## src/rtl/pc_pkg.sv

```systemverilog
// Shared types and default sizes for the program-counter sequencer.
package pc_pkg;

   localparam int PC_WIDTH_DFT = 32;
   localparam int PC_STEP_DFT  = 1;
   localparam int RAS_DEPTH_DFT = 8;

   typedef enum logic [1:0] {
      PC_SRC_DFT = 2'b00,
      PC_SRC_RA  = 2'b01,
      PC_SRC_JMP = 2'b10,
      PC_SRC_BTA = 2'b11
   } pc_src_t;

endpackage

```

## src/rtl/ras_stack.sv

```systemverilog
// Circular return-address stack: pop-then-push in one cycle, oldest entry
// is overwritten when a push arrives while full.
module ras_stack #(
   parameter int DEPTH = 8,
   parameter int WIDTH = 32
) (
   input  logic             clock,
   input  logic             reset,
   input  logic             push,
   input  logic             pop,
   input  logic [WIDTH-1:0] push_data,
   output logic [WIDTH-1:0] top,
   output logic             empty,
   output logic             full,
   output logic             overflow
);

   localparam int               PTR_W     = $clog2(DEPTH);
   localparam logic [PTR_W-1:0] PTR_ONE   = PTR_W'(1);
   localparam logic [PTR_W:0]   CNT_ONE   = (PTR_W + 1)'(1);
   localparam logic [PTR_W:0]   DEPTH_CNT = (PTR_W + 1)'(DEPTH);

   logic [WIDTH-1:0] mem [DEPTH];
   logic [PTR_W-1:0] sp, sp_popped;
   logic [PTR_W:0]   count, count_popped, count_next;
   logic             pop_ok;

   always_comb begin
      pop_ok       = pop && (count != '0);
      sp_popped    = pop_ok ? sp - PTR_ONE : sp;
      count_popped = pop_ok ? count - CNT_ONE : count;
      count_next   = count_popped;
      if (push && (count_popped != DEPTH_CNT))
         count_next = count_popped + CNT_ONE;
   end

   assign top = mem[sp - PTR_ONE];

   always_ff @(posedge clock) begin
      if (reset) begin
         sp       <= '0;
         count    <= '0;
         empty    <= 1'b1;
         full     <= 1'b0;
         overflow <= 1'b0;
      end else begin
         sp       <= push ? sp_popped + PTR_ONE : sp_popped;
         count    <= count_next;
         empty    <= (count_next == '0);
         full     <= (count_next == DEPTH_CNT);
         if (push && (count_popped == DEPTH_CNT))
            overflow <= 1'b1;
      end
   end

   // NOTE: storage has no reset; clearing count/sp is enough to discard it.
   always_ff @(posedge clock) begin
      if (push && !reset)
         mem[sp_popped] <= push_data;
   end

endmodule

```

## src/rtl/pc_sequencer_ras.sv

```systemverilog
// Program counter with next-PC select and internal return-address stack.
// Optional target alignment check enabled by PC_ALIGN_CHECK_EN.
module pc_sequencer_ras
   import pc_pkg::*;
#(
   parameter int                  PC_WIDTH  = PC_WIDTH_DFT,
   parameter int                  RAS_DEPTH = RAS_DEPTH_DFT,
   parameter logic [PC_WIDTH-1:0] RESET_PC  = '0,
   parameter int                  PC_STEP   = PC_STEP_DFT
) (
   input  logic                clock,
   input  logic                reset,
   input  logic                pc_write,
   input  pc_src_t             pc_src,
   input  logic [PC_WIDTH-1:0] i_imm,
   input  logic [PC_WIDTH-1:0] j_imm,
   input  logic [PC_WIDTH-1:0] reg_ra,
   input  logic                call,
   output logic [PC_WIDTH-1:0] pc,
   output logic                ras_empty,
   output logic                ras_full,
   output logic                ras_overflow,
`ifdef PC_ALIGN_CHECK_EN
   output logic                misalign,
`endif
   output logic                ras_fallback
);

   localparam logic [PC_WIDTH-1:0] STEP = PC_WIDTH'(PC_STEP);

   logic [PC_WIDTH-1:0] target, ras_top;
   logic                bad_align, do_update, take_fallback, push, pop;

`ifdef PC_ALIGN_CHECK_EN
   localparam int                  ALIGN_BITS = $clog2(PC_STEP);
   localparam logic [PC_WIDTH-1:0] ALIGN_MASK = PC_WIDTH'((64'(1) << ALIGN_BITS) - 64'(1));
   assign bad_align = pc_write && ((target & ALIGN_MASK) != '0);
`else
   assign bad_align = 1'b0;
`endif

   // NOTE: every variable gets a default so this block can never infer a latch.
   always_comb begin
      target = pc + STEP;
      unique case (pc_src)
         PC_SRC_DFT: target = pc + STEP;
         PC_SRC_JMP: target = pc + j_imm;
         PC_SRC_BTA: target = pc + i_imm;
         PC_SRC_RA:  target = ras_empty ? reg_ra : ras_top;
         default:    target = pc + STEP;
      endcase
   end

   assign do_update     = pc_write && !bad_align && !reset;
   assign pop           = do_update && (pc_src == PC_SRC_RA);
   assign push          = do_update && call;
   assign take_fallback = pop && ras_empty;

   ras_stack #(
      .DEPTH (RAS_DEPTH),
      .WIDTH (PC_WIDTH)
   ) u_ras (
      .clock     (clock),
      .reset     (reset),
      .push      (push),
      .pop       (pop),
      .push_data (pc + STEP),
      .top       (ras_top),
      .empty     (ras_empty),
      .full      (ras_full),
      .overflow  (ras_overflow)
   );

   // NOTE: sequential state uses non-blocking assignments only.
   always_ff @(posedge clock) begin
      if (reset) begin
         pc           <= RESET_PC;
         ras_fallback <= 1'b0;
`ifdef PC_ALIGN_CHECK_EN
         misalign     <= 1'b0;
`endif
      end else begin
         ras_fallback <= take_fallback;
         if (do_update)
            pc <= target;
`ifdef PC_ALIGN_CHECK_EN
         misalign     <= bad_align;
`endif
      end
   end

endmodule

```

## config.mk

```make
export PLATFORM = asap7
export DESIGN_NAME = pc_sequencer_ras
export DESIGN_NICKNAME = d
export VERILOG_FILES = /design/src/rtl/pc_pkg.sv /design/src/rtl/ras_stack.sv /design/src/rtl/pc_sequencer_ras.sv
export SDC_FILE = /design/constraint.sdc
export NUM_CORES = 1
export LEC_CHECK = 0
export ABC_AREA = 1
export BUFFER_PORTS_ARGS = -buffer_cell BUFx4_ASAP7_75t_R
export CORE_MARGIN = 3
export CORE_UTILIZATION = 50
export CORNER = TC
export DETAILED_ROUTE_END_ITERATION = 7
export MAX_ROUTING_LAYER = M5
export PLACE_DENSITY = 0.72
export REMOVE_ABC_BUFFERS = 1
export SYNTH_ARGS = -nofsm -noshare
export SYNTH_HDL_FRONTEND = slang
export SYNTH_SLANG_ARGS = --single-unit
```

## constraint.sdc

```tcl
# times in ps, capacitances in fF
create_clock -name clock -period 380 [get_ports clock]
set_input_delay 19 -clock clock [delete_from_list [all_inputs] [get_ports clock]]
set_output_delay 19 -clock clock [all_outputs]
set_load 2 [all_outputs]
```

## asap7_excerpts/config.mk

```make
# Excerpt of asap7/config.mk
# A value set with ?= is a default, which the design's own settings replace.
export DONT_USE_CELLS          = *x1p*_ASAP7* *xp*_ASAP7*
export DONT_USE_CELLS          += SDF* ICG*
export MIN_ROUTING_LAYER       ?= M2
export MIN_CLK_ROUTING_LAYER   ?= M4
export MAX_ROUTING_LAYER       ?= M7
```

## asap7_excerpts/tech.lef

```lef
# Excerpt of asap7/lef/asap7_tech_1x_201209.lef
LAYER M1
  TYPE ROUTING ;
  DIRECTION VERTICAL ;
  PITCH 0.036 ;
  WIDTH 0.018 ;
END M1
LAYER M2
  TYPE ROUTING ;
  DIRECTION HORIZONTAL ;
  WIDTH 0.018 ;
  PITCH 0.045 0.036 ;
END M2
LAYER M3
  TYPE ROUTING ;
  DIRECTION VERTICAL ;
  PITCH 0.036 ;
  WIDTH 0.018 ;
END M3
LAYER M4
  TYPE ROUTING ;
  DIRECTION HORIZONTAL ;
  PITCH 0.048 ;
  WIDTH 0.024 ;
END M4
LAYER M5
  TYPE ROUTING ;
  DIRECTION VERTICAL ;
  PITCH 0.048 ;
  WIDTH 0.024 ;
END M5
LAYER M6
  TYPE ROUTING ;
  DIRECTION HORIZONTAL ;
  PITCH 0.064 ;
  WIDTH 0.032 ;
END M6
LAYER M7
  TYPE ROUTING ;
  DIRECTION VERTICAL ;
  PITCH 0.064 ;
  WIDTH 0.032 ;
  TYPE ROUTING ;
  DIRECTION VERTICAL ;
END M7
# Excerpt of asap7/lef/asap7sc7p5t_28_R_1x_220121a.lef
SITE asap7sc7p5t
  CLASS CORE ;
  SIZE 0.054 BY 0.270 ;
END asap7sc7p5t
```

## asap7_excerpts/setRC.tcl

```tcl
# Excerpt of asap7/setRC.tcl
# Resistance in kohm and capacitance in fF, per um of wire. Final timing uses extracted values instead.
set_layer_rc -layer M2 -resistance 4.62311E-02 -capacitance 1.84542E-01
set_layer_rc -layer M3 -resistance 3.63251E-02 -capacitance 1.53955E-01
set_layer_rc -layer M4 -resistance 2.03083E-02 -capacitance 1.89434E-01
set_layer_rc -layer M5 -resistance 1.93005E-02 -capacitance 1.71593E-01
set_layer_rc -layer M6 -resistance 1.18619E-02 -capacitance 1.76146E-01
set_layer_rc -layer M7 -resistance 1.25311E-02 -capacitance 1.47030E-01
set_wire_rc -signal -resistance 3.23151E-02 -capacitance 1.73323E-01
set_wire_rc -clock -resistance 5.13971E-02 -capacitance 1.44549E-01
```

## asap7_excerpts/cells.lib

```liberty
/* Excerpt of the cell library that the flow read, with its values unchanged. It holds, for a
   selection of cell families, the type with the most total area after synthesis (run 1). It also
   covers part of the worst setup path after synthesis (run 1). Delay tables are given for some arcs
   of that path. Further tables are examples, with their first few index points only. All files have
   the units and conditions of the first. Other cells, attributes and tables are omitted. */
/* asap7/lib/NLDM/asap7sc7p5t_AO_RVT_TT_nldm_211120.lib.gz */
library (asap7sc7p5t_AO_RVT_TT_nldm_211120) {
  delay_model : table_lookup;
  capacitive_load_unit (1,ff);
  leakage_power_unit : "1pW";
  time_unit : "1ps";
  voltage_unit : "1V";
  input_threshold_pct_fall : 50;
  input_threshold_pct_rise : 50;
  nom_temperature : 25;
  nom_voltage : 0.7;
  output_threshold_pct_fall : 50;
  output_threshold_pct_rise : 50;
  slew_lower_threshold_pct_fall : 10;
  slew_lower_threshold_pct_rise : 10;
  slew_upper_threshold_pct_fall : 90;
  slew_upper_threshold_pct_rise : 90;
  operating_conditions (PVT_0P7V_25C) {
    process : 1;
    temperature : 25;
    voltage : 0.7;
  }
  cell (AO21x1_ASAP7_75t_R) {
    area : 0.08748;
    leakage_power () {
      value : 121.333;
    }
    pin (Y) {
      direction : output;
      function : "(A1 * A2) + (B)";
      max_capacitance : 46.08;
    }
    pin (A1) {
      direction : input;
      capacitance : 0.556025;
    }
    pin (A2) {
      direction : input;
      capacitance : 0.57002;
    }
    pin (B) {
      direction : input;
      capacitance : 0.570737;
    }
  }
}
/* asap7/lib/NLDM/asap7sc7p5t_SEQ_RVT_TT_nldm_220123.lib */
library (asap7sc7p5t_SEQ_RVT_TT_nldm_220123) {
  lu_table_template (delay_template_7x7) {
    variable_1 : input_net_transition;
    variable_2 : total_output_net_capacitance;
  }
  power_lut_template (passive_power_template_7x1) {
    variable_1 : input_transition_time;
  }
  cell (DFFHQNx1_ASAP7_75t_R) {
    area : 0.2916;
    leakage_power () {
      value : 229.737;
    }
    pin (QN) {
      direction : output;
      function : "IQN";
      max_capacitance : 46.08;
      timing () {
        related_pin : "CLK";
        timing_sense : non_unate;
        timing_type : rising_edge;
        cell_fall (delay_template_7x7) {
          index_1 ("5, 10, 20, 40, 80, 160, 320");
          index_2 ("0.72, 1.44, 2.88, 5.76, 11.52, 23.04, 46.08");
          values ( \
            "45.3965, 50.6291, 58.9449, 71.3712, 92.0028, 130.155, 205.035", \
            "47.1353, 52.3665, 60.6831, 73.1098, 93.7363, 131.906, 206.78", \
            "50.4067, 55.6394, 63.9543, 76.3841, 97.0178, 135.181, 210.049", \
            "56.0443, 61.2689, 69.5821, 82.014, 102.663, 140.816, 215.688", \
            "63.7522, 69.0054, 77.3232, 89.7627, 110.403, 148.556, 223.446", \
            "74.2208, 79.4393, 87.7537, 100.194, 120.85, 159.017, 233.905", \
            "88.24, 93.4425, 101.744, 114.199, 134.848, 173.039, 247.907" \
          );
        }
      }
    }
    pin (CLK) {
      direction : input;
      capacitance : 0.474736;
      internal_power () {
        when : "(!D * !QN)";
        fall_power (passive_power_template_7x1) {
          index_1 ("5, 10, 20");
          values ( \
            "0.573837, 0.570405, 0.564506" \
          );
        }
      }
    }
    pin (D) {
      direction : input;
      capacitance : 0.558822;
    }
    ff (IQN,IQNN) {
      clocked_on : "CLK";
      next_state : "!D";
    }
  }
}
/* asap7/lib/NLDM/asap7sc7p5t_SIMPLE_RVT_TT_nldm_211120.lib.gz */
library (asap7sc7p5t_SIMPLE_RVT_TT_nldm_211120) {
  lu_table_template (delay_template_7x7_x1) {
    variable_1 : input_net_transition;
    variable_2 : total_output_net_capacitance;
  }
  cell (NOR2x1_ASAP7_75t_R) {
    area : 0.08748;
    leakage_power () {
      value : 82.0628;
    }
    pin (Y) {
      direction : output;
      function : "(!A * !B)";
      max_capacitance : 46.08;
    }
    pin (A) {
      direction : input;
      capacitance : 1.00136;
    }
    pin (B) {
      direction : input;
      capacitance : 1.01718;
    }
  }
  cell (NOR2x2_ASAP7_75t_R) {
    area : 0.1458;
    pin (Y) {
      direction : output;
      function : "(!A * !B)";
      max_capacitance : 92.16;
      timing () {
        related_pin : "B";
        timing_sense : negative_unate;
        timing_type : combinational;
        cell_fall (delay_template_7x7_x1) {
          index_1 ("5, 10, 20, 40, 80, 160, 320");
          index_2 ("1.44, 2.88, 5.76, 11.52, 23.04, 46.08, 92.16");
          values ( \
            "7.57852, 10.0167, 14.8267, 24.2517, 43.0262, 80.4816, 155.398", \
            "9.17407, 11.6296, 16.5004, 25.9813, 44.7766, 82.1907, 157.094", \
            "11.8038, 14.945, 20.0166, 29.4381, 48.2054, 85.619, 160.568", \
            "15.4181, 19.7415, 26.3428, 36.6075, 55.2911, 92.6431, 167.442", \
            "20.3562, 26.1443, 35.2838, 48.8873, 69.9344, 107.437, 181.927", \
            "27.1927, 35.0518, 47.4939, 66.1956, 94.2054, 136.107, 210.979", \
            "36.7279, 47.3142, 63.9741, 89.743, 127.333, 184.934, 269.099" \
          );
        }
      }
    }
    pin (A) {
      direction : input;
      capacitance : 1.93079;
    }
    pin (B) {
      direction : input;
      capacitance : 2.05083;
    }
  }
}
```

# [Word level (Yosys, flattened, before mapping)]
# Memory sizes are Yosys's and may differ from the RTL's.
# Index checks and enable logic that the tools add are counted.
[op_classes] n_addsub=7 n_eq_ne=6 n_mux=8 n_reduce_logical=12
[ops] cell="32-bit case mux with 4 select lines" n=1
[ops] cell="32-bit adder" n=2
[ops] cell="32-bit by 1-bit adder with 32-bit output, second input constant" n=1
[ops] cell="32-bit two-way mux" n=1
[ops] cell="4-bit == test, second input constant" n=2
[ops] cell="1-bit logical AND" n=8
[ops] cell="4-bit two-way mux" n=2
[ops] cell="3-bit two-way mux" n=2
[ops] cell="4-bit by 1-bit adder with 4-bit output, second input constant" n=1
[ops] cell="2-bit == test, second input constant" n=2
[ops] cell="4-bit logical NOT" n=1
[ops] cell="4-bit inequality test, second input constant" n=1
[ops] cell="4-bit nonzero test" n=1
[ops] cell="4-bit by 1-bit subtractor with 4-bit output, second input constant" n=1
[ops] cell="3-bit by 1-bit adder with 3-bit output, second input constant" n=1
[ops] cell="3-bit by 1-bit subtractor with 3-bit output, second input constant" n=1
[ops] cell="2-bit by 1-bit == test with 1-bit output, second input constant" n=1
[ops] cell="2-bit logical NOT" n=1
[ops] cell="1-bit two-way mux" n=2
[ops] cell="1-bit logical NOT" n=1
[totals] ramBits=256 ff_bits=43 out_inout_bits=36 in_bits=102 wordCells=41 mem_count=1
[mem_list] name="u_ras.mem" words=8 word_bits=32 read_ports=1 rd_ports_with_merged_regs=0 write_ports=1 line="ras_stack.sv:23" rtl="logic [WIDTH-1:0] mem [DEPTH];"

# [Depth between registers and ports, before layout]
# Gate-level depths: netlist (run 1).
[logic_depth] ltp_word=9 ltp_mapped=16 mapped_depth_nobuf=14

# [Hierarchy]
# A second synthesis (run 1) with hierarchy kept.
[hier_totals] hier_cells=3072 hier_area_um2=365.039
[by_module_without_submodules] mod="ras_stack" area_each_um2=238.485 cells_per_inst=1832 n_inst=1 seq_area_each_um2=77.566
[by_module_without_submodules] mod="pc_sequencer_ras" area_each_um2=126.554 cells_per_inst=1240 n_inst=1 seq_area_each_um2=9.623

# [Least setup slack after synthesis (run 1)]
# OpenSTA, ideal clock, no wires.
[synth_timing] kind="register -> register" from="register u_ras.sp[0]" to="memory u_ras.mem[0][26]" setup_ps=20.1 path_buffers=2 synth_period_minus_slack_ps=381.9 t_arrival_ps=361.8 path_stages_with_launch=12 slack_ps=-1.9 required_time_ps=359.9 path_cell_list="DFFHQNx1 AND2x2 NOR2x1 NOR2x2 INVx2 OA21x2 INVx2 NOR2x2 AND2x4 BUFx3 BUFx3 AO21x1"
[synth_via] elab_chain_len=2
[synth_rtl] element="from (decl)" line="ras_stack.sv:24" rtl="logic [PTR_W-1:0] sp, sp_popped;"
[synth_rtl] element="from (signal assigned)" line="ras_stack.sv:47" rtl="sp <= push ? sp_popped + PTR_ONE : sp_popped;"
[synth_rtl] element="3-bit by 1-bit subtractor with 3-bit output" line="ras_stack.sv:30" rtl="sp_popped = pop_ok ? sp - PTR_ONE : sp;"
[synth_rtl] element="3-bit two-way mux *" line="ras_stack.sv:30"
[synth_rtl] element="to (decl)" line="ras_stack.sv:23"
# Mark *: on every way between the ends. The rest lies on a longest branch, timed or not.

# [Worst setup path in the final report (run 1)]
[layout_timing] from="register u_ras.sp[0]" to="memory u_ras.mem[4][22]"
# Same word-level chain as after synthesis.

# [Cells and area after synthesis (run 1), for the excerpt's cell types]
[synth_cell_usage] cell="DFFHQNx1" n=299 total_area_um2=87.188
[synth_cell_usage] cell="NOR2x1" n=390 total_area_um2=34.117
[synth_cell_usage] cell="AO21x1" n=350 total_area_um2=30.618
[synth_cell_usage] cell="NOR2x2" n=7 total_area_um2=1.021
[synth_cell_usage] cell="other types (37)" n=1390 total_area_um2=138.146
[synth_cell_usage] cell="total" n=2436 total_area_um2=291.090

# [Cell delays on the worst setup path before layout (run 1)]
# OpenSTA, ideal clock, no wires.
[synth_launch] kind="register -> register" launch_clk_at_ps=0.0
[synth_arcs] cell="DFFHQNx1" arc="CLK -> QN" edge_in_out="rise -> fall" input_transition_ps=0.0 load_fF=3.89 cell_delay_ps=61.6
[synth_arcs] cell="AND2x2" arc="A -> Y" edge_in_out="fall -> fall" input_transition_ps=41.3 load_fF=4.31 cell_delay_ps=38.3
[synth_arcs] cell="NOR2x1" arc="B -> Y" edge_in_out="fall -> rise" input_transition_ps=19.8 load_fF=7.17 cell_delay_ps=38.3
[synth_arcs] cell="NOR2x2" arc="B -> Y" edge_in_out="rise -> fall" input_transition_ps=66.8 load_fF=3.62 cell_delay_ps=26.2
[synth_arcs] cell="INVx2" arc="A -> Y" edge_in_out="fall -> rise" input_transition_ps=29.3 load_fF=4.99 cell_delay_ps=22.2
[synth_arcs] cell="OA21x2" arc="A2 -> Y" edge_in_out="rise -> rise" input_transition_ps=27.8 load_fF=3.24 cell_delay_ps=31.7
[synth_arcs] cell="INVx2" arc="A -> Y" edge_in_out="rise -> fall" input_transition_ps=20.0 load_fF=6.87 cell_delay_ps=19.9
[synth_arcs] cell="NOR2x2" arc="B -> Y" edge_in_out="fall -> rise" input_transition_ps=26.1 load_fF=3.77 cell_delay_ps=19.3
[synth_arcs] cell="AND2x4" arc="B -> Y" edge_in_out="rise -> rise" input_transition_ps=24.7 load_fF=2.85 cell_delay_ps=24.5
[synth_arcs] cell="BUFx3" arc="A -> Y" edge_in_out="rise -> rise" input_transition_ps=11.9 load_fF=9.40 cell_delay_ps=29.3
[synth_arcs] cell="BUFx3" arc="A -> Y" edge_in_out="rise -> rise" input_transition_ps=31.5 load_fF=5.64 cell_delay_ps=29.9
[synth_arcs] cell="AO21x1" arc="A2 -> Y" edge_in_out="rise -> rise" input_transition_ps=21.1 load_fF=0.56 cell_delay_ps=20.7
[synth_path_end] t_arrival_ps=361.8 required_time_ps=359.9 slack_ps=-1.9

==> results of run 1 <==
[worst max-delay path, stage by stage, from the launching register on]
cell                  delay [ps]
DFFHQNx1_ASAP7_75t_R          65
BUFx3_ASAP7_75t_R             32
NOR2x2_ASAP7_75t_R            18
NOR2x1_ASAP7_75t_R            17
INVx1_ASAP7_75t_R             22
AND3x1_ASAP7_75t_R            24
AO21x2_ASAP7_75t_R            37
NOR2x1_ASAP7_75t_R            25
AND2x2_ASAP7_75t_R            42
BUFx6f_ASAP7_75t_R            35
NOR2x1_ASAP7_75t_R            15
AO21x1_ASAP7_75t_R            24
[routing by layer]
layer  up-vias  routed length [um]  track usage [%]
M1        8747                   -                -
M2       12600                2910             24.2
M3        1468                3840             21.0
M4         139                 991             2.45
M5           0                 153             1.17
M6           0                   0                -
M7           -                   0                -
[per-stage QoR]
stage	utilization, %	instances	hold slack (ps)	instance area (sq um)	setup TNS [ps]
floorplan	-	2286	16.4	279	-116558
global placement	56.1	2823	62.0	321	0
detailed placement	56.1	2823	63.5	321	-2.44
CTS	58.0	2890	0.0562	332	0
global route	58.1	2893	0.612	333	-157
finish	58.1	2893	1.93	333	-0.157
[flip-flops by register name, summed over array words and instances, names as in the netlist]
name / count
ras_fallback: 1
u_ras.full: 1
u_ras.empty: 1
u_ras.overflow: 1
pc: 32
u_ras.count: 4
u_ras.sp: 3
u_ras.mem: 256
[layout make-up]
type / count / area, sq um
clock inverter: 3 / 0.773
multi-input combinational: 1732 / 181
timing repair buffer: 399 / 40.1
tap: 176 / 5.13
clock buffer: 29 / 7.46
sequential: 299 / 87.2
fill: 2882 / 240
inverter: 255 / 11.3
[logic make-up (layout without fill, tap and decap cells)]
family                     Yosys count  in the layout
AOI/OAI and AO/OA                  958            958
and+or+nand+nor                    739            739
buffers and inverters              405            686
DFF                                299            299
xor gates and xnor gates            34             34
adders and majority gates            1              1
[power groups by stage]
stage                     combinational [uW]  clock (uW)  sequential [uW]
after floorplan                          623           0             1250
after global placement                   854           0             1250
after detailed placement                 863           0             1250
after CTS                                873         759             1220
after global routing                     915         786             1220
final                                    878         761             1220
[path summary, 6_finish.rpt]
kind / startpoint / end / slack (ps) / depth (start not counted)
max: u_ras.sp[0]$_SDFF_PP0_ / u_ras.mem[4][22]$_DFFE_PP_ / -0.2 / 11
min: reg_ra[24] / pc[24]$_SDFFE_PP0P_ / 2 / 6
max reg2reg: u_ras.sp[0]$_SDFF_PP0_ / u_ras.mem[4][22]$_DFFE_PP_ / -0.2 / 11
min reg2reg: u_ras.mem[0][15]$_DFFE_PP_ / u_ras.mem[0][15]$_DFFE_PP_ / 63 / 2
[timing repair]
action | CTS | global route
endpoints found under the hold margin | 29 | 1
resized for setup | 0 | 9
hold buffers | 35 | 1
endpoints found under the setup margin | 0 | 83
setup buffers | 0 | 2
[cells in the mapped netlist (all sizes together) (2+ instances only)]
cell type | instances | area share [%]
AO221 | 14 | 0.70
AND2 | 44 | 1.3
NAND2 | 165 | 5.1
OAI22 | 41 | 2.1
AOI221 | 6 | 0.42
OA211 | 16 | 0.64
AND5 | 2 | 0.080
OR2 | 3 | 0.090
AOI211 | 6 | 0.36
AOI21 | 233 | 9.3
NOR3 | 13 | 0.72
OR3 | 30 | 0.90
AO21 | 351 | 11
AOI22 | 25 | 1.3
AND3 | 44 | 1.3
XNOR2 | 3 | 0.17
AND4 | 3 | 0.11
NAND3 | 36 | 2.0
AO22 | 52 | 2.3
OA21 | 38 | 1.3
INV | 255 | 3.9
BUF | 150 | 4.2
OA22 | 17 | 0.85
DFFHQN | 299 | 30
OAI21 | 157 | 6.3
XOR2 | 31 | 1.7
NOR2 | 397 | 12
==> results, run 1 <==
- Counting the buffers created by CTS gives 18.
- After detailed routing, the number of remaining DRC violations is 0.
- The total count of hold-check failures in the final report came to 0.
- The xor/xnor cell area share of the yosys netlist is 1.87%.
- The die outline area is 908 sq um.
- The fraction of registers with async set/reset is 0%.
- The final setup violation count is 1.
- The main combinational cell family by area after synthesis is compound AO/OA/AOI/OAI gates.
- The path type of the worst min-delay path is in -> reg.
- At the pin with the least slew margin, the transition time is 162 ps.
- The post-route total power is 2860 uW.
- Once detail routing completed, the nets flagged for antenna violations numbered 0.
- Sequential cells were found to cover 30.0% of the synthesized design area.
- The worst pin sits at a relative slew slack of 49.5%.
- The total area inside the core boundary comes to 572 sq um.
- The routed via count divided by cell count is 7.93.
- The clock tree from TritonCTS is done.
- Max-cap violations in this run came to 0.
- The die outline height is 30.1 um.
- The root buffer cell chosen for the clock tree is BUFx8_ASAP7_75t_R.
- The checks that failed: setup timing.
- The count of distinct cell types in the synthesized netlist is 41.
- The clock group share of total power is 26.6%.
- Leaving out fill and tap cells, the most frequent cell in the layout is NOR2x1_ASAP7_75t_R.
- The number of synthesized register bits is 299.
- The internal power contribution is 1930 uW.
- The complex-gate fraction of the synthesized area is 36.3%.
- The highest achievable clock rate is 2630 MHz.
- Combinational cells account for 30.7% of the total power.
- The vias after detailed routing is 22900.
- The iteration-0 DRC count of the detailed router is 483.
- The source-to-sink clock delay at the later pin of the worst-skew pair is 89 ps.
- The growth of design area from synthesis to finish is 14.2%.
- The worst voltage drop across the vdd grid is 4660 uV.
- Of the total power, the share spent switching nets is 32.3%.
- The number of synthesis warnings is 1.
- The total count of max-transition violations in the final report was 0.
- After detailed routing, the average wire length per cell comes to 2.73 um.
- The data arrival time of the critical path is 457 ps.
- The estimated wirelength of the detail-placed design is 6150 um.
- The worst path in the final design needs a cycle of 380 ps, including I/O delays and setup.
- The longest clock path from root to sink contains 3 buffers.
- On the final layout, the worst clock skew is 8.81 ps.
- The floorplan step set the die width to 30.1 um.
- Entering global routing, the biggest net connects 62 pins.
- The mean instance size in the synthesized netlist is 0.119 sq um.
- In this run the number of H-tree levels came out at 1.
- The kind of launch point of the worst setup path is a flip-flop.
- The share of synthesized cell area in and, or, nand and nor gates is 23.8%.
- In the finished design, the share of the clock period the worst path needs comes to 100%.
- After technology mapping, the gate count stands at 2436.
- The required time of the worst setup path is 457 ps.
- STA classifies the critical path endpoint as a flip-flop.
- By startpoint and endpoint, the worst setup path is classified as reg -> reg.
- Power spread over the standard cell area amounts to 8590 mW/mm^2.
- In this run the worst path has a maximum fanout of 19.
- Setup repair after global routing could not meet its margin everywhere.
- Counting every sink on the clock net gives 299.
- The total global routing overflow is 0.
- The number of placed I/O pins is 138.
- Summing the areas of all fa, ha and maj instances in the mapped netlist gives 0.0701% of the synthesized area.
- After layout, the worst setup slack is -0.157 ps.
- The first-pass iteration count of the detailed router is 4.
- The most instantiated flip-flop cell in the synthesis netlist is DFFHQNx1_ASAP7_75t_R.
- The reported leakage power is 0.300 uW.
- Cells with a size suffix above 1 make up 22.6% of the layout.
- The net total in the final layout is 2808.
- The number of global-route vias before repair was 20600.
- Global routing used 13.2% of the available tracks across all layers.
- The flow ran to the end, but the final reports show violations.
- The wire length of the first global-routing pass is 11800 um.
- The placer's final routability congestion estimate is 0.680.
- The wire length reported by the detailed router is 7900 um.
- Row generation in the floorplan step produced 88 rows.
- The number of port buffers is 137.
- After synthesis the cells add up to 291 sq um.
- Leaving out fill and tap cells, the most frequent cells in the layout are NOR2x1_ASAP7_75t_R, AO21x1_ASAP7_75t_R, DFFHQNx1_ASAP7_75t_R, INVx1_ASAP7_75t_R, AOI21x1_ASAP7_75t_R.
- In this run the power spent charging and discharging nets is 923 uW.
- The starting utilization of the core area is 50.9%.
- The final antenna diode count is 0.
- After clock tree synthesis, the clock-pin slew on the worst setup and hold paths is 18 ps.
- In this run, flip-flops and latches consume 42.6% of the power.
- The worst slack at placement is -1.63 ps.
(Power assumes the default switching activity.)
==> run 2, diff against run 1 <==
==> constraint.sdc (replaced) <==
# times in ps, capacitances in fF
create_clock -name clock -period 380 [get_ports clock]
set_input_delay 114 -clock clock [delete_from_list [all_inputs] [get_ports clock]]
set_output_delay 114 -clock clock [all_outputs]
set_load 2 [all_outputs]
==> run 2 against run 1 <==
Net effect:
- the run still ends with setup timing unresolved
- setup slack got worse by 2.1 ps
- clock skew increased by 2.0 ps
- clock power decreased by 3%
- first-iteration DRC count decreased by 9.7%
- design area increased by 4.1%
- non-clock buffer count increased by 111
- register-to-register slack got worse by 2 ps
- fmax decreased by 0.56%
- sequential cell count unchanged
- die area unchanged
- largest cell class unchanged
- highest routed layer unchanged
==> results, run 2 (synthesized netlist as in run 1, its figures left out) <==
- The most frequent standard cell in the layout excluding fill and tap cells is NOR2x1_ASAP7_75t_R.
- Of the available clock period, the critical path in the final layout requires 101%.
- From left edge to right edge, the die measures 30.1 um.
- CTS saw 299 sinks.
- The flip-flop count of the largest register, all copies and words added is 256.
- The number of max-cap violations is 0.
- For this run, the post-layout net count is 2921.
- The number of global-route vias before repair was 21100.
- The number of hold buffers added after CTS was 0.
- Fill cells in the final layout number 2919.
- The worst hold path passes through 2 cells.
- The average wire length per cell after detail routing is 2.68 um.
- The CTS root buffer is BUFx8_ASAP7_75t_R.
- Before antenna repair, the detailed router went through 4 iterations.
- The number of standard cells in the final layout excluding fillers is 3005.
- The total global routing overflow is 0.
- The final clock skew is 10.8 ps.
- The highest achievable clock rate is 2620 MHz.
- Global routing used 13.3% of the available tracks across all layers.
- In the final layout, flip-flops and latches occupy 87.2 sq um.
- In this run the critical register-to-register path is launched from u_ras.sp[1]$_SDFF_PP0_.
- The total count of hold-check failures in the final report is 0.
- The min-delay analysis places its worst path in the category reg -> reg.
- The data arrival time of the critical path is 454 ps.
- The number of buffers on the longest clock path is 3.
- The end of the worst register-to-register path is u_ras.mem[1][17]$_DFFE_PP_.
- The first global-routing pass estimated 11900 um of wire.
- The count of standard-cell rows is 88.
- The clock-pin slew of the registers on the worst-case setup and hold paths is 17 ps.
- Once routing completed, OpenROAD measured the worst setup slack at -2.29 ps.
- The shortest clock period the worst path allows after layout is 382 ps.
- After detailed placement, the design holds a cell count of 2942.
- The actual slew at the worst max-slew pin is 175 ps.
- The wire length reported by the detailed router is 8070 um.
- The checks that failed: setup timing.
- The vias after detailed routing is 23700.
- The final total negative setup slack is -8.60 ps.
- The DRC violations left is 0.
- The layout cell share with drive strength beyond 1 is 26.3%.
- The length in cells of the worst reg-to-reg path is 11.
- Clock tree synthesis inserted a total of 18 buffers.
- The required time of the worst setup path is 452 ps.
- In the final layout, the multi-input gates occupy 182 sq um.
- The kind of capture point of the worst setup path is a flip-flop.
- The final standard cell area without fillers is 346 sq um.
- The worst pin sits at a relative slew slack of 45.4%.
- u_ras.mem holds more flip-flops than any other register.
- The flow ran to the end, but the final reports show violations.
- The core region area is 572 sq um.
- The largest net degree at the start of global routing is 49.
- The library cells used most frequently in the layout, excluding fill and tap cells, are NOR2x1_ASAP7_75t_R, AO21x1_ASAP7_75t_R, DFFHQNx1_ASAP7_75t_R, BUFx3_ASAP7_75t_R, INVx1_ASAP7_75t_R.
- The power density over cell area is 8370 mW/mm^2.
- Hold timing on the final database bottoms out at a slack of 63.9 ps.
- The estimated wirelength of the detail-placed design is 6260 um.
- Dividing the detail-routed via count by the number of cells gives 7.88.
- The final antenna diode count is 0.
- Setup slack on the worst reg-to-reg path comes out at -2 ps.
- Along the worst path, the maximum fanout reaches 36.
- The die outline area is 908 sq um.
- Relative to the synthesized area, the layout overhead comes to 19.0%.
- The worst setup path is launched from a flip-flop.
- The total count of max-transition violations in the final report is 0.
- After detailed placement, the total cell area comes to 333 sq um.
- TritonCTS built the clock tree.
- The die is 30.1 um tall.
- The path with the worst hold slack has its endpoint at u_ras.mem[1][15]$_DFFE_PP_.
- The iteration-0 DRC count of the detailed router is 436.
- The count of nets left with antenna violations once routing finished came out at 0.
- The critical path is of the reg -> reg type.
- The congestion estimate from routability-driven global placement came to 0.693.
- The number of placed I/O pins is 138.
- The initial utilization of the core area, before any placement, comes to 50.9%.
- Setup violations remaining at the end of the flow were counted as 5.
- The source-to-sink clock delay at the later pin of the worst-skew pair is 91 ps.
- The origin of the worst min-delay path is u_ras.mem[1][15]$_DFFE_PP_.
- CTS built an H-tree with a depth of 1.
- Input and output buffers added on the ports amount to 137.
- The reported leakage power is 0.324 uW.
- The worst voltage drop across the vdd grid is 4720 uV.
- The largest registers in the layout are u_ras.mem: 256 flops, pc: 32 flops, u_ras.count: 4 flops.
-- run 2: final cells by class --
cell class,instances,area share (%)
multi-input cells,1734,52.6
flip-flops and latches,299,25.2
repair buffers,510,15.2
inverters,255,3.28
clock buffers,27,2.06
well taps,176,1.48
clock inverters,4,0.236
-- run 2: layer usage --
metal  global-route usage, %  wire length (um)  vias to the layer above  share of wire, %
M7                         -                 0                        -                 0
M6                         -                 0                        0                 0
M5                      1.26               169                        0               2.1
M4                      2.03               983                      146                12
M3                      21.3              3940                     1552                49
M2                      24.5              2980                    13000                37
M1                         -                 -                     8971                 -
-- run 2: worst max path at each step --
stage	start	end	slack (ps)	depth (start not counted)
2_1_floorplan	u_ras.sp[0]$_SDFF_PP0_	u_ras.mem[7][15]$_DFFE_PP_	-582	10
3_3_place_gp	pc_src[0]	pc[20]$_SDFFE_PP0P_	-89	14
3_5_place_dp	pc_src[1]	pc[26]$_SDFFE_PP0P_	-94	14
4_1_cts	pc_src[1]	pc[26]$_SDFFE_PP0P_	2	14
5_1_grt	pc_src[1]	pc[23]$_SDFFE_PP0P_	-0.4	17
6_report	u_ras.sp[1]$_SDFF_PP0_	u_ras.mem[1][17]$_DFFE_PP_	-2	11
-- run 2: repair_timing --
| action | CTS | global route |
|---|---|---|
| pin swaps | 3 | 26 |
| setup buffers | 1 | 28 |
| resized for setup | 1 | 50 |
| setup endpoints to repair | 1 | 90 |
| gates cloned | 0 | 3 |
-- run 2: critical path: stages, from the launching register on --
cell	delay [ps]
DFFHQNx1_ASAP7_75t_R	66
BUFx6f_ASAP7_75t_R	33
NOR2x2_ASAP7_75t_R	20
NOR2x1_ASAP7_75t_R	21
INVx2_ASAP7_75t_R	20
AND3x1_ASAP7_75t_R	27
AO21x2_ASAP7_75t_R	28
NOR2x2_ASAP7_75t_R	19
AND2x2_ASAP7_75t_R	31
BUFx24_ASAP7_75t_R	32
NOR2x1_ASAP7_75t_R	19
AO21x1_ASAP7_75t_R	19
-- run 2: where the power goes --
part           internal, uW  switching [uW]
Combinational           434             503
Sequential             1130            92.1
Clock                   398             343
Total                  1960             939
-- run 2: stage by stage --
| step | util, % | total power [uW] | setup slack, ps |
|---|---|---|---|
| after floorplan | - | 1870 | -582 |
| after global placement | 58.2 | 2140 | -88.7 |
| after detailed placement | 58.2 | 2160 | -94.3 |
| after CTS | 59.6 | 2870 | 1.52 |
| after global routing | 60.5 | 2970 | -0.446 |
| final | 60.5 | 2900 | -2.29 |
==> run 3, diff against run 2 <==
--- a/config.mk
+++ b/config.mk
@@ -14,6 +14,7 @@
 export MAX_ROUTING_LAYER = M5
 export PLACE_DENSITY = 0.72
 export REMOVE_ABC_BUFFERS = 1
+export SETUP_SLACK_MARGIN = 2.0
 export SYNTH_ARGS = -nofsm -noshare
 export SYNTH_HDL_FRONTEND = slang
 export SYNTH_SLANG_ARGS = --single-unit
==> run 3 against run 2 <==
Net effect:
- sequential power barely moved
- the flow now finishes without violations
- core utilization fell by 0.12 points
- sequential share of layout area about the same
- sequential cell count unchanged
- routed wire length about the same
- critical path depth unchanged
- first-iteration DRC count shrank 0.92%
- clock power is essentially flat
- critical path type unchanged
- die area unchanged
- total power is 0.11% lower
- clock-buffer cell count stayed put
- setup slack better by 3.1 ps
==> results, run 3 (synthesized netlist as in run 1, its figures left out) <==
- The floorplan step set the die height to 30.1 um.
- The largest net degree at the start of global routing is 49.
- The M3 layer wire length in the routed design is 3930 um.
- In the layout the commonest cells are NOR2x1_ASAP7_75t_R, AO21x1_ASAP7_75t_R, DFFHQNx1_ASAP7_75t_R, BUFx3_ASAP7_75t_R, INVx1_ASAP7_75t_R.
- The clock network burns 25.5% of the power.
- The final hold slack is 64.1 ps.
- The post-route clock period utilization is 99.8%.
- The combinational fraction of design power is 32.4%.
- For this run, design rule violations remaining after detail routing come to 0.
- The power density over cell area is 8370 mW/mm^2.
- STA puts the critical path data required time at 451 ps.
- Dividing the detail-routed via count by the number of cells gives 7.91.
- The layout cell share with drive strength beyond 1 is 26.1%.
- Once detail routing completed, the nets flagged for antenna violations numbered 0.
- Across all register-to-register paths, the minimum setup slack is 0.8 ps.
- The shortest clock period the worst path allows after layout is 379 ps.
- The depth of the CTS H-tree is 1.
- The worst voltage drop across the vdd grid is 4720 uV.
- The number of port buffers is 137.
- From left edge to right edge, the die measures 30.1 um.
- After routing, the total negative slack on setup checks comes to 0 ps.
- The switching share of power is 32.3%.
- The source-to-sink clock delay at the later pin of the worst-skew pair is 90 ps.
- The most frequent standard cell in the layout excluding fill and tap cells is NOR2x1_ASAP7_75t_R.
- The post-route M2 wirelength is 2980 um.
- The analysis attributes to cell leakage a power of 0.323 uW.
- The final antenna diode count is 0.
- The share of total power in sequential cells is 42.1%.
- The clock tree from TritonCTS is done.
- The kind of capture point of the worst setup path is a flip-flop.
- The count of hold buffers inserted by post-cts repair is 0.
- The number of placed I/O pins is 138.
- The total count of max-transition violations in the final report is 0.
- The first-pass iteration count of the detailed router is 4.
- The flow ran to the end, and the final reports show no timing, DRC or antenna violations.
- For this block, the via count after detailed routing is 23700.
- The worst-path maximum fanout is 36.
- The total count of hold-check failures in the final report is 0.
- In this design, the stage delay of the slowest critical-path cell is 66 ps.
- The initial utilization of the core area, before any placement, comes to 50.9%.
- The actual slew at the worst max-slew pin is 157 ps.
- Together, buffers and inverters on the worst path number 3.
- The number of global-route vias before repair is 21100.
- The final clock skew is 10.3 ps.
- The highest achievable clock rate is 2640 MHz.
- The clock-pin slew of the registers on the worst-case setup and hold paths is 17 ps.
- The completed layout was analyzed and its total power is 2890 uW.
- The path type of the worst min-delay path is reg -> reg.
- The clock net in this run drives a total of 299 sinks.
- The cell with the largest stage delay on the worst path is DFFHQNx1_ASAP7_75t_R.
- Measured against its own limit, the worst slew margin works out to 50.8%.
- The register with the most flip-flops in the layout has 256 of them.
- The wire length of the first global-routing pass is 11900 um.
- At the end of routability-driven placement, the weighted congestion stood at 0.693.
- The die outline area is 908 sq um.
- No sink is reached through more buffers than the 3 on the longest clock path.
- The core region area is 572 sq um.
- The worst setup path is launched from a flip-flop.
- The internal power contribution is 1960 uW.
- The post-placement cell count is 2942.
- The count of standard-cell rows is 88.
- Counting the buffers created by CTS gives 18.
- Across every metal layer, demand over resource in global routing totals 13.3%.
- Wires add up to 8060 um.
- After the last flow step, the layout net total stands at 2912.
- Setup repair after global routing could not meet its margin everywhere.
- The average wire length per cell after detail routing is 2.69 um.
- The total global routing overflow is 0.
- The kind of cell with the highest combined delay along the critical path is simple AND/OR/NAND/NOR gates.
- Relative to the synthesized area, the layout overhead comes to 18.7%.
- Walking the worst path, the cells encountered are BUFx6f > NOR2x2 > NOR2x1 > INVx2 > AND3x1 > AO21x2 > NOR2x2 > AND2x2 > BUFx24 > NOR2x1 > AO21x1.
- The analysis attributes to net switching a power of 936 uW.
- The critical path is of the reg -> reg type.
- The first routing iteration left 432 violations.
- Ranked by flip-flop count, first place goes to u_ras.mem.
- The estimated wirelength of the detail-placed design is 6260 um.
- The final setup violation count is 0.
- The number of max-cap violations is 0.
- The CTS root buffer is BUFx8_ASAP7_75t_R.
- In the final layout, the registers with the most flip-flops are u_ras.mem: 256 flops, pc: 32 flops, u_ras.count: 4 flops.
- After the flow finishes, the layout carries non-filler instances totaling 2996.
- Summed over all nets, wire length on M4 after detailed routing comes to 980 um.
- The data arrival time of the critical path is 450 ps.
## run 3: cell types whose count changed in the layout (fill, tap and decap cells not counted)
cell,change
BUFx3_ASAP7_75t_R,-7
BUFx4f_ASAP7_75t_R,-2
BUFx12f_ASAP7_75t_R,+1
BUFx6f_ASAP7_75t_R,-1
NOR2x1_ASAP7_75t_R,-1
NOR2x2_ASAP7_75t_R,+1
## run 3: worst paths after layout
| kind | start | end | cells after the start |
|---|---|---|---|
| min reg2reg | u_ras.mem[1][15]$_DFFE_PP_ | u_ras.mem[1][15]$_DFFE_PP_ | 2 |
| min | u_ras.mem[1][15]$_DFFE_PP_ | u_ras.mem[1][15]$_DFFE_PP_ | 2 |
| max | u_ras.sp[1]$_SDFF_PP0_ | u_ras.mem[1][18]$_DFFE_PP_ | 11 |
| max reg2reg | u_ras.sp[1]$_SDFF_PP0_ | u_ras.mem[1][18]$_DFFE_PP_ | 11 |
## run 3: stage by stage
step / worst slack [ps] / utilization (%) / cell area [sq um]
2_1_floorplan: -582 / - / 279
4_1_cts: 2.67 / 59.6 / 341
3_3_place_gp: -88.7 / 58.2 / 333
6_report: 0.836 / 60.4 / 346
3_5_place_dp: -94.3 / 58.2 / 333
5_1_grt: -0.0278 / 60.4 / 346
## run 3: repair_timing
action	in CTS	in global routing
setup buffers	1	18
endpoints found under the setup margin	4	107
gates resized for setup	4	50
pin swaps	3	23
gates cloned	0	4
## run 3: per-layer routing
metal	share of wire, %	track usage (%)
M2	37	24.5
M3	49	21.4
M4	12	2.07
M5	2.1	1.26
M6	0	-
M7	0	-
## run 3: final cells by class
cell class / count / area (sq um)
clock buffer: 27 / 7.13
clock inverter: 4 / 0.816
fill: 2928 / 227
inverter: 255 / 11.4
multi-input combinational: 1734 / 182
sequential: 299 / 87.2
tap: 176 / 5.13
timing repair buffer: 501 / 51.8
## run 3: worst min-delay path, stage by stage (launching register included)
cell	delay, ps
DFFHQNx1_ASAP7_75t_R	52
AO21x1_ASAP7_75t_R	18
OAI21x1_ASAP7_75t_R	8
## run 3: power by group through the flow
| stage | logic [uW] | registers (uW) | clock network (uW) |
|---|---|---|---|
| floorplan | 623 | 1250 | 0 |
| global placement | 898 | 1250 | 0 |
| detailed placement | 907 | 1250 | 0 |
| CTS | 913 | 1220 | 739 |
| global route | 973 | 1220 | 769 |
| finish | 937 | 1220 | 739 |
